--- config.mk ---
export PLATFORM = asap7
export DESIGN_NAME = rtlola_event_queue
export DESIGN_NICKNAME = d
export VERILOG_FILES = /design/src/rtl/rtlola_pkg.sv /design/src/rtl/rtlola_fifo_fwft.sv /design/src/rtl/rtlola_event_queue.sv
export SDC_FILE = /design/constraint.sdc
export NUM_CORES = 1
export LEC_CHECK = 0
export ABC_AREA = 1
export BUFFER_PORTS_ARGS = -buffer_cell BUFx2_ASAP7_75t_R
export CAP_MARGIN = 20
export CORE_MARGIN = 1.5
export CORE_UTILIZATION = 55
export CORNER = WC
export CTS_CLUSTER_DIAMETER = 25
export DETAILED_ROUTE_END_ITERATION = 16
export PLACE_DENSITY_LB_ADDON = 0.05
export SETUP_SLACK_MARGIN = 40.0
export SLEW_MARGIN = 10
export SYNTH_ARGS = -nofsm -noshare
export SYNTH_HDL_FRONTEND = slang
export SYNTH_SLANG_ARGS = --single-unit
--- constraint.sdc ---
# times in ps, capacitances in fF
create_clock -name clk -period 1160 [get_ports clk]
set_input_delay 58 -clock clk [delete_from_list [all_inputs] [get_ports clk]]
set_output_delay 58 -clock clk [all_outputs]
set_load 1 [all_outputs]
--- src/rtl/rtlola_pkg.sv ---
// Shared types and constants for the RTLola input-event front end.
package rtlola_pkg;

    // Default configuration of the monitor's input entity.
    localparam int NUM_IN_DEF = 2;
    localparam int DATA_W_DEF = 64;
    localparam int TAG_W_DEF  = 64;

    // Width of the saturating dropped-event counter.
    localparam int DROP_W = 16;

    // One queued event in the default configuration: lane values, new-value mask, timestamp.
    typedef struct packed {
        logic [NUM_IN_DEF*DATA_W_DEF-1:0] lanes;
        logic [NUM_IN_DEF-1:0]            new_mask;
        logic [TAG_W_DEF-1:0]             tag;
    } entry_t;

    // Increment that sticks at all-ones instead of wrapping.
    function automatic logic [DROP_W-1:0] sat_inc(input logic [DROP_W-1:0] v);
        return (v == {DROP_W{1'b1}}) ? v : v + 1'b1;
    endfunction

endpackage

--- src/rtl/rtlola_fifo_fwft.sv ---
// Generic first-word-fall-through queue: the head entry is on rd_data whenever
// empty is low. Occupancy is tracked by an explicit counter so DEPTH need not be
// a power of two.
module rtlola_fifo_fwft #(
    parameter int WIDTH = 8,
    parameter int DEPTH = 4
) (
    input  logic                       clk,
    input  logic                       rst,
    input  logic                       push,
    input  logic                       pop,
    input  logic [WIDTH-1:0]           wr_data,
    output logic [WIDTH-1:0]           rd_data,
    output logic                       full,
    output logic                       empty,
    output logic [$clog2(DEPTH+1)-1:0] count
);

    localparam int PTR_W = (DEPTH > 1) ? $clog2(DEPTH) : 1;
    localparam int CNT_W = $clog2(DEPTH+1);
    localparam logic [PTR_W-1:0] LAST = PTR_W'(DEPTH - 1);

    logic [WIDTH-1:0] mem [DEPTH];
    logic [PTR_W-1:0] wr_ptr;
    logic [PTR_W-1:0] rd_ptr;
    logic             do_push;
    logic             do_pop;

    assign empty = (count == '0);
    assign full  = (count == CNT_W'(DEPTH));

    // A pop on an empty queue is ignored; a pop frees a slot for a same-edge push.
    assign do_pop  = pop & ~empty;
    assign do_push = push & (~full | do_pop);

    // Gate the head with empty so the outputs read zero after reset and when drained.
    assign rd_data = empty ? '0 : mem[rd_ptr];

    // Storage write port.
    // NOTE: the storage array carries no reset; validity comes from count, and
    // resetting every word would only add a wide reset fan-out for no benefit.
    always_ff @(posedge clk) begin
        if (do_push) mem[wr_ptr] <= wr_data;
    end

    // Pointers and occupancy, wrapping at DEPTH-1.
    // NOTE: sequential state uses non-blocking assignments so every register
    // samples pre-edge values regardless of statement order.
    always_ff @(posedge clk or negedge rst) begin
        if (!rst) begin
            wr_ptr <= '0;
            rd_ptr <= '0;
            count  <= '0;
        end else begin
            if (do_push) wr_ptr <= (wr_ptr == LAST) ? '0 : wr_ptr + 1'b1;
            if (do_pop)  rd_ptr <= (rd_ptr == LAST) ? '0 : rd_ptr + 1'b1;
            case ({do_push, do_pop})
                2'b10:   count <= count + 1'b1;
                2'b01:   count <= count - 1'b1;
                default: count <= count;
            endcase
        end
    end

endmodule

--- src/rtl/rtlola_event_queue.sv ---
// Input-event front end: samples NUM_IN streams, fills absent lanes from
// per-lane hold registers, stamps each event with a cycle tag and queues it for
// the evaluator. Events arriving at a full queue without a pop are dropped and
// counted.
module rtlola_event_queue
    import rtlola_pkg::*;
#(
    parameter int NUM_IN = NUM_IN_DEF,
    parameter int DATA_W = DATA_W_DEF,
    parameter int DEPTH  = 4,
    parameter int TAG_W  = TAG_W_DEF
) (
    input  logic                       clk,
    input  logic                       rst,
    input  logic                       en,
    input  logic [NUM_IN*DATA_W-1:0]   in_data,
    input  logic [NUM_IN-1:0]          in_new,
    input  logic                       pop,
    output logic [NUM_IN*DATA_W-1:0]   out_data,
    output logic [NUM_IN-1:0]          out_new,
    output logic [TAG_W-1:0]           out_tag,
    output logic                       out_valid,
    output logic                       full,
    output logic [$clog2(DEPTH+1)-1:0] count,
    output logic                       overflow,
    output logic [DROP_W-1:0]          drop_cnt
);

    localparam int LANES_W = NUM_IN * DATA_W;

    // Entry layout for this instance's parameters.
    typedef struct packed {
        logic [LANES_W-1:0] lanes;
        logic [NUM_IN-1:0]  new_mask;
        logic [TAG_W-1:0]   tag;
    } q_entry_t;

    localparam int ENTRY_W = $bits(q_entry_t);

    logic [TAG_W-1:0]   tag_q;
    logic [LANES_W-1:0] hold_q;
    logic [LANES_W-1:0] lanes_mux;
    logic               push_req;
    logic               pop_req;
    logic               fifo_full;
    logic               fifo_empty;
    logic               drop;
    q_entry_t           wr_entry;
    q_entry_t           rd_entry;
    logic [ENTRY_W-1:0] rd_flat;

    assign push_req = en & (|in_new);
    assign pop_req  = en & pop;
    // When full the queue is non-empty, so a pop always makes room.
    assign drop     = push_req & fifo_full & ~pop_req;

    // Lane selection: fresh value where flagged, otherwise last held value.
    // NOTE: the default assignment first keeps every bit driven on every path,
    // so no latch is inferred for lanes whose flag is low.
    always_comb begin
        lanes_mux = hold_q;
        for (int i = 0; i < NUM_IN; i++) begin
            if (in_new[i]) lanes_mux[i*DATA_W +: DATA_W] = in_data[i*DATA_W +: DATA_W];
        end
    end

    assign wr_entry = '{lanes: lanes_mux, new_mask: in_new, tag: tag_q};

    rtlola_fifo_fwft #(
        .WIDTH (ENTRY_W),
        .DEPTH (DEPTH)
    ) u_fifo (
        .clk     (clk),
        .rst     (rst),
        .push    (push_req),
        .pop     (pop_req),
        .wr_data (wr_entry),
        .rd_data (rd_flat),
        .full    (fifo_full),
        .empty   (fifo_empty),
        .count   (count)
    );

    assign rd_entry  = q_entry_t'(rd_flat);
    assign out_data  = rd_entry.lanes;
    assign out_new   = rd_entry.new_mask;
    assign out_tag   = rd_entry.tag;
    assign out_valid = ~fifo_empty;
    assign full      = fifo_full;

    // Free-running cycle tag; an event carries the value before this edge's increment.
    always_ff @(posedge clk or negedge rst) begin
        if (!rst)    tag_q <= '0;
        else if (en) tag_q <= tag_q + 1'b1;
    end

    // Hold registers capture every flagged value, including ones that get dropped.
    always_ff @(posedge clk or negedge rst) begin
        if (!rst) begin
            hold_q <= '0;
        end else if (en) begin
            for (int i = 0; i < NUM_IN; i++) begin
                if (in_new[i]) hold_q[i*DATA_W +: DATA_W] <= in_data[i*DATA_W +: DATA_W];
            end
        end
    end

    // Sticky overflow flag and saturating drop counter.
    always_ff @(posedge clk or negedge rst) begin
        if (!rst) begin
            overflow <= 1'b0;
            drop_cnt <= '0;
        end else if (drop) begin
            overflow <= 1'b1;
            drop_cnt <= sat_inc(drop_cnt);
        end
    end

endmodule

==> results of run 1 <==
[synth_stat cells (all sizes together) (7+ instances only)]
library cell | n | area, um2
BUF | 382 | 38.3
AND2 | 34 | 2.97
NOR3 | 8 | 1.28
DFFHQN | 776 | 226
OAI21 | 7 | 0.816
NAND3 | 8 | 1.28
NOR2 | 1166 | 102
AOI21 | 206 | 24.0
XOR2 | 68 | 10.9
DFFASRHQN | 216 | 81.9
NAND2 | 112 | 9.97
INV | 116 | 5.09
AND3 | 28 | 2.68
AO21 | 1809 | 158
[layer usage]
metal	wire [um]	global-route usage (%)	part of all wire (%)	up-vias
M2	6040	29.6	42	24971
M5	368	2.00	2.5	4
M1	-	-	-	17402
M7	0	0	0	-
M6	0	0	0	0
M4	1200	2.13	8.3	319
M3	6850	23.5	47	2167
[cell type report]
type | instances | share of cell area [%]
multi-input cells | 3465 | 43.7
inverters | 116 | 0.716
well taps | 321 | 1.29
clock inverters | 18 | 0.280
tie cells | 216 | 1.31
flip-flops and latches | 992 | 42.6
repair buffers | 666 | 7.06
clock buffers | 86 | 2.98
[cells by family after synthesis]
logic type      synth area share (%)
compound gates                  27.5
simple gates                    18.2
flops                           46.1
buf+inv                         6.50
xor+xnor                        1.66
other cells                  0.00655
[cell usage in the layout, fill, tap and decap left out, types with 2 or more instances in the layout]
cell type    netlist  routed
DFFHQNx1         776     776
INVx3              0      12
BUFx6f            12      13
OAI21x1            7       7
AND3x4             2       2
INVx1            115     113
AOI21x1          206     206
BUFx3             49      14
INVx4              0       4
NAND3x1            8       8
TIEHIx1            1     216
AND4x1             5       5
BUFx8              0       9
NOR2x1          1165    1165
AO21x1          1809    1809
AND3x1            26      24
NAND2x2            3       3
OA21x2             5       5
BUFx4f             4      10
NAND2x1          109     109
AND2x2            34      34
BUFx16f            0      51
BUFx10             0       6
BUFx2            271     621
BUFx5              0      24
XOR2x2            68      68
AND3x2             0       2
DFFASRHQNx1      216     216
BUFx4              0       2
NOR3x1             8       8
BUFx24             0       2
OR3x1              5       5
[path summary, 6_finish.rpt]
| kind | from | to | slack, ps | cells past startpoint |
|---|---|---|---|---|
| min reg2reg | overflow | overflow | 84 | 1 |
| max in group asynchronous | rst | hold_q[80] | 926 | 6 |
| max | u_fifo.rd_ptr[0] | out_tag[49] | 223 | 7 |
| max reg2reg | u_fifo.count[0] | u_fifo.mem[2][36] | 502 | 9 |
| min in group asynchronous | rst | drop_cnt[1] | 13 | 5 |
| min | in_data[63] | hold_q[63] | 11 | 4 |
[critical path: stages, from the launching register on]
cell and delay, ps:
DFFASRHQNx1 108, BUFx6f 109, BUFx5 143, BUFx3 138, AO21x1 58, AO21x1 28, AOI21x1 19, BUFx2 43
[sequential cells by signal (all words and copies together) (netlist names)]
register and cells:
u_fifo.mem 776, hold_q 128, tag_q 64, drop_cnt 16
u_fifo.count 3, u_fifo.rd_ptr 2, u_fifo.wr_ptr 2, overflow 1
[power breakdown]
part / internal, mW / switching, mW
logic: 0.884 / 0.825
registers: 1.32 / 0.210
clock network: 0.309 / 0.280
==> impl_metrics.toml, run 1 <==
[floorplan]
core_mm2 = 0.00120
die-width_um = 37.8
die_y_um = 37.8
placementRows = 128
ios = 350
start_util_pct = 55.5
die_area_mm2 = 0.00143

[status]
status = "finished with violations"
violations = "slew limit"

[sta]
finalSetupViolCount = 0
hold_viol = 0
fin_crit_ps = 937
tns_ps = 0
rsz0062_at_grt = "false"
clock_skew_ps = 18.5
holdWs_ps = 11.1
worstMarginPinSlew_ps = 339
post-route-period-util_pct = 80.8
relSlewSlack_pct = -5.93
layout_setup_ws_ps = 223
fmax_mhz = 1070
drv_slew = 24

[synth]
avgSynthCellArea_um2 = 0.135
ys_warn_count = 1
syn-cell-area_um2 = 668
synth_cell_types = 30
ys_seq_area_share_pct = 46.1
synth-main-ff-cell = "DFFHQNx1"
postSynthCellCount = 4956
async_flop_share_pct = 21.8
ys_ff_latch = 992

[routing]
ant_nets = 0
num_vias = 44863
drt_first_iter_violations = 1213
wl_per_cell_um = 2.46
via_per_inst = 7.63
drcViolationCount = 0
drt-total-wl_um = 14500
dr.pass1.iters = 5

[clocking]
postCtsHoldBufs = 246
cts_root_buffer = "BUFx8"
clock-sinks = 992
worstSkewPairLatency_ps = 159
htree_levels = 2
path_clk_slew_ps = 25
cts_buffer_depth = 3
cts_buffers = 55
cts_post_setup_buffers_inserted = 0
cts_tree = "done"

[power_and_ir_drop]
vdd_drop_max_uv = 2460
total_power_mw = 3.84
p_leak_nw = 7730
p_per_area_mw_per_mm2 = 5300

[placement]
numPortBuffers = 349
place.gp.congestion = 0.569
post-dp-hpwl_um = 8840
dp_slack_ps = 408
placed_cells = 5524
place_area_um2 = 681

[layout]
fin_cells = 5880
drive_above_1_share_pct = 16.0
fin_nets = 5646
nFillCells = 6391
multi_input_area_um2 = 316
final-seq-area_um2 = 308
area_growth_pct = 8.26
final_area_um2 = 723
insertedDiodeCount = 0
finalCoreUtilization_pct = 60.1

[critical_path]
critPathArrivalTime_ps = 879
cp-start-kind = "flop"
end_kind = "output pin"
crit_type = "flop to output pin"
cp_max_fo = 104
cp_data_required_time_ps = 1102

[flow_run]
maxCapViolCount = 0

[global_route]
grt_pass1_vias = 40233
grt_usage_pct = 11.7
grt_first_pass_wirelength_um = 22100
grt_max_degree = 105
overflow = 0

[worst_hold_path]
hp-class = "input pin to flop"
Power figures use the tool's default switching activity.
==> inputs of run 2 (changes only) <==
- clock period: 1160 -> 830 ps (I/O delays scaled with it)
==> run 2 against run 1 <==
Against the previous run: critical endpoint is now out_tag[55]; sequential power is 40% higher; largest cell class unchanged; power is 40% higher; the run now ends clean; wire length is 0.77% lower; final cell count is 0.80% higher.
==> impl_metrics.toml, run 2 (same netlist as run 1, synthesis figures left out) <==
[status]
status = "complete, no violations"

[global_route]
grt_max_degree = 88
grt_first_pass_wirelength_um = 22000
grt_pass1_vias = 39981
overflow = 0
grt_usage_pct = 11.6

[critical_path]
path_delay_family = "buffers and inverters"
cp-start-kind = "flop"
critPathArrivalTime_ps = 715
crit_slowest_cell = "BUFx5"
crit_chain = "BUFx5 > BUFx6f > AO21x1 > AO21x1 > AOI21x1 > BUFx2"
crit_type = "flop to output pin"
crit_buf_inv = 3
cp_data_required_time_ps = 789
cp_max_fo = 87
slowest_delay_ps = 112
cp_common_cell = "AO21x1"
end_kind = "output pin"

[floorplan]
core_mm2 = 0.00120
die-width_um = 37.8
placementRows = 128
ios = 350
start_util_pct = 55.5
die_y_um = 37.8
die_area_mm2 = 0.00143

[layout]
nFillCells = 6538
area_growth_pct = 8.95
final_area_um2 = 728
reg_top3 = "u_fifo.mem: 776 flops, hold_q: 128 flops, tag_q: 64 flops"
fin_nets = 5695
largest-register = "u_fifo.mem"
drive_above_1_share_pct = 16.7
largest_register_ffs = 776
insertedDiodeCount = 0
most-common-layout-cells = "AO21x1 (1809), NOR2x1 (1165), DFFHQNx1 (776)"
layout_commonest_cell = "AO21x1"

[placement]
place_area_um2 = 685
post-dp-hpwl_um = 9220
dp_slack_ps = 229
numPortBuffers = 349
place.gp.congestion = 0.565

[clocking]
cts_root_buffer = "BUFx8"
cts_buffer_depth = 3
htree_levels = 2
path_clk_slew_ps = 25
cts_tree = "done"
worstSkewPairLatency_ps = 154
cts_buffers = 55
clock-sinks = 992

[routing]
via_per_inst = 7.58
drt-total-wl_um = 14400
dr.pass1.iters = 4
drt_first_iter_violations = 1163
ant_nets = 0
wl_per_cell_um = 2.42
num_vias = 44931
drcViolationCount = 0

[sta]
worstMarginPinSlew_ps = 269
rsz0062_at_grt = "false"
relSlewSlack_pct = 16.0
clock_skew_ps = 16.8
holdWs_ps = 13.1
fin_crit_ps = 756
tns_ps = 0
drv_slew = 0
fmax_mhz = 1320
layout_setup_ws_ps = 73.9
finalSetupViolCount = 0
hold_viol = 0
post-route-period-util_pct = 91.1

[power_and_ir_drop]
total_power_mw = 5.37
p_leak_nw = 7860
vdd_drop_max_uv = 3370
p_per_area_mw_per_mm2 = 7370

[worst_hold_path]
hp-class = "input pin to flop"

[flow_run]
maxCapViolCount = 0
run 2: stage by stage:
stage	utilization, %	cells
floorplan	-	5171
global placement	56.9	5556
detailed placement	56.9	5556
CTS	60.5	5927
global route	60.5	5927
finish	60.5	5927
run 2: layer usage:
metal | wire [um] | global-route usage, %
M5 | 333 | 1.82
M7 | 0 | 0
M2 | 5960 | 29.6
M3 | 6850 | 23.3
M6 | 0 | 0
M4 | 1210 | 2.10
run 2: worst paths after layout:
check	end	slack, ps	from	depth (start not counted)
worst min-delay path	hold_q[114]	13	in_data[114]	5
max in group asynchronous	hold_q[68]	724	rst	5
worst max register to register	u_fifo.mem[0][139]	200	u_fifo.count[0]	9
worst min register to register	drop_cnt[15]	81	drop_cnt[15]	1
worst max-delay path	out_tag[55]	74	u_fifo.rd_ptr[0]	6
min in group asynchronous	drop_cnt[1]	15	rst	6
run 2: worst reg2reg max path: stages, from the launching register on:
cell and delay [ps]:
DFFASRHQNx1 116, NAND2x2 50, NOR2x2 30, NAND2x2 27
NAND2x2 23, INVx2 23, AND3x2 121, BUFx5 127
NOR2x1 58, AO21x1 39
run 2: layout make-up:
type / count / area (um2) / share of cell area (%)
Multi-Input combinational cell: 3465 / 316 / 43.5
Sequential cell: 992 / 308 / 42.3
Timing Repair Buffer: 715 / 55.8 / 7.67
Clock buffer: 88 / 22.3 / 3.07
Tie cell: 216 / 9.45 / 1.30
Tap cell: 321 / 9.36 / 1.29
Inverter: 116 / 5.19 / 0.713
Clock inverter: 14 / 1.09 / 0.150
run 2: repair_timing:
action	in CTS	in global routing
setup buffers	0	0
endpoints found under the hold margin	721	0
endpoints found under the setup margin	0	44
hold buffers	269	0
run 2: report_power, final:
part	switching, mW	internal [mW]	leakage (nW)
clock network	0.384	0.444	491
logic	1.16	1.24	4570
registers	0.291	1.85	2800
total	1.83	3.53	7860
==> inputs of run 3 (changes only) <==
- ABC_AREA: 1 -> unset
- BUFFER_PORTS_ARGS: -buffer_cell BUFx2_ASAP7_75t_R -> unset
- DONT_BUFFER_PORTS: unset -> 1
==> run 3 against run 2 <==
Against the previous run: the run now ends with slew limit unresolved; setup slack better by 49 ps; combinational power down 6%; global-route usage up 0.14 points; clock skew up 1.8 ps; largest power group unchanged.
==> impl_metrics.toml, run 3 <==
[routing]
drt-total-wl_um = 14900
ant_nets = 0
wl_m3_um = 7100
drt_first_iter_violations = 897
m2_length_um = 5890
wl_per_cell_um = 2.49
wl_m4_um = 1480
drcViolationCount = 0
dr.pass1.iters = 4
num_vias = 45453
via_per_inst = 7.63

[critical_path]
cp_common_cell = "BUFx6f"
cp_max_fo = 80
critPathArrivalTime_ps = 666
cp.depth = 5
crit_type = "flop to output pin"
end_kind = "output pin"
path_delay_family = "flip-flops"
crit_chain = "BUFx6f > BUFx6f > NAND2x1 > OA211x2 > OA21x2"
r2r.worst_path.cells = 5
crit_slowest_cell = "DFFASRHQNx1"
slowest_delay_ps = 157
crit_buf_inv = 2
cp-start-kind = "flop"
cp_data_required_time_ps = 789

[clocking]
cts_tree = "done"
cts_root_buffer = "BUFx8"
cts_buffers = 55
cts_buffer_depth = 3
path_clk_slew_ps = 25
htree_levels = 2
worstSkewPairLatency_ps = 158
cts_post_setup_buffers_inserted = 0
clock-sinks = 992

[floorplan]
start_util_pct = 55.6
placementRows = 130
core_mm2 = 0.00124
ios = 350
die-width_um = 38.4
die_area_mm2 = 0.00148
die_y_um = 38.4

[placement]
place.gp.congestion = 0.549
dp_slack_ps = 193
post-dp-hpwl_um = 8780
numPortBuffers = 0
place_area_um2 = 686
placed_cells = 5306

[synth]
ys_ff_latch = 992
synth_top_area_share_pct = 32.8
ys_seq_area_share_pct = 44.6
synth.top_cells.by_count = "NAND2x1 (905), DFFHQNx1 (776), OA21x2 (709)"
syn-cell-area_um2 = 691
postSynthCellCount = 5134
synth_cell_types = 26
ys_warn_count = 1
synth_largest_area_cell = "DFFHQNx1"
synth_most_common_cell = "NAND2x1"
synthTopCellsByArea = "DFFHQNx1 (33%), DFFASRHQNx1 (12%), NAND2x1 (11%)"
async_flop_share_pct = 21.8
synth-main-ff-cell = "DFFHQNx1"
avgSynthCellArea_um2 = 0.135

[layout]
most-common-layout-cells = "NAND2x1 (905), DFFHQNx1 (776), OA21x2 (709)"
fin_nets = 5717
final_area_um2 = 751
finalCoreUtilization_pct = 60.5
insertedDiodeCount = 0
area_growth_pct = 8.75
reg_top3 = "u_fifo.mem: 776 flops, hold_q: 128 flops, tag_q: 64 flops"
drive_above_1_share_pct = 43.2
largest-register = "u_fifo.mem"
largest_register_ffs = 776
fin_cells = 5956
nFillCells = 6640
layout_commonest_cell = "NAND2x1"

[worst_hold_path]
hold_depth = 4
hp-class = "input pin to flop"

[sta]
finalSetupViolCount = 0
fmax_mhz = 1410
holdWs_ps = 13.1
rsz0062_at_grt = "false"
relSlewSlack_pct = -57.3
layout_setup_ws_ps = 123
fin_crit_ps = 707
post-route-period-util_pct = 85.2
hold_viol = 0
clock_skew_ps = 18.6
drv_slew = 100
tns_ps = 0
worstMarginPinSlew_ps = 503

[flow_run]
maxCapViolCount = 0

[power_and_ir_drop]
vdd_drop_max_uv = 2900
p_per_area_mw_per_mm2 = 7020
p_leak_nw = 8270
total_power_mw = 5.27

[global_route]
grt_max_degree = 134
overflow = 0
grt_usage_pct = 11.8
grt_first_pass_wirelength_um = 22500
grt_pass1_vias = 40397

[status]
violations = "slew limit"
status = "finished with violations"
==> run 3: worst min-delay path, stage by stage <==
cell,delay (ps)
BUFx2,26
OA21x2,26
OA31x2,53
XNOR2x2,45
==> run 3: final timing paths <==
check	startpoint	endpoint	slack [ps]
worst max-delay path	u_fifo.rd_ptr[0]	out_tag[12]	123
worst min-delay path	en	u_fifo.wr_ptr[0]	13
worst max register to register	tag_q[0]	tag_q[55]	169
worst min register to register	u_fifo.mem[0][32]	u_fifo.mem[0][32]	80
max in group asynchronous	rst	hold_q[72]	693
min in group asynchronous	rst	drop_cnt[4]	22
==> run 3: report_power, final <==
| group | internal (mW) | switching (mW) |
|---|---|---|
| logic | 1.17 | 1.08 |
| registers | 1.93 | 0.270 |
| clock network | 0.429 | 0.391 |
==> run 3: final cells by class <==
class | count | area, um2 | share of cell area [%]
inverter | 414 | 18.2 | 2.42
sequential | 992 | 308 | 41.0
clock inverter | 15 | 1.53 | 0.204
timing repair buffer | 612 | 50.2 | 6.69
multi-input combinational | 3292 | 332 | 44.3
tie | 216 | 9.45 | 1.26
clock buffer | 89 | 21.5 | 2.87
tap | 326 | 9.51 | 1.27
==> run 3: what timing repair did <==
action,CTS,global route
hold buffers,537,4
setup endpoints to repair,0,0
endpoints found under the hold margin,874,22
==> run 3: metal layers <==
layer / up-vias / track usage (%) / part of all wire, %
M4: 283 / 3.24 / 10
M6: 0 / 0 / 0
M2: 25549 / 28.4 / 40
M1: 17507 / - / -
M5: 0 / 1.90 / 2.5
M7: - / 0 / 0
M3: 2114 / 23.9 / 48
==> run 3: kinds of logic after synthesis <==
family                 count (synthesis)  share of synthesized area (%)
buffers and inverters                849                           7.25
other                                  1                        0.00633
flip-flops                           992                           44.6
AO/OA/AOI/OAI                       1628                           26.0
XOR/XNOR                              78                           1.81
AND/OR/NAND/NOR                     1586                           20.3
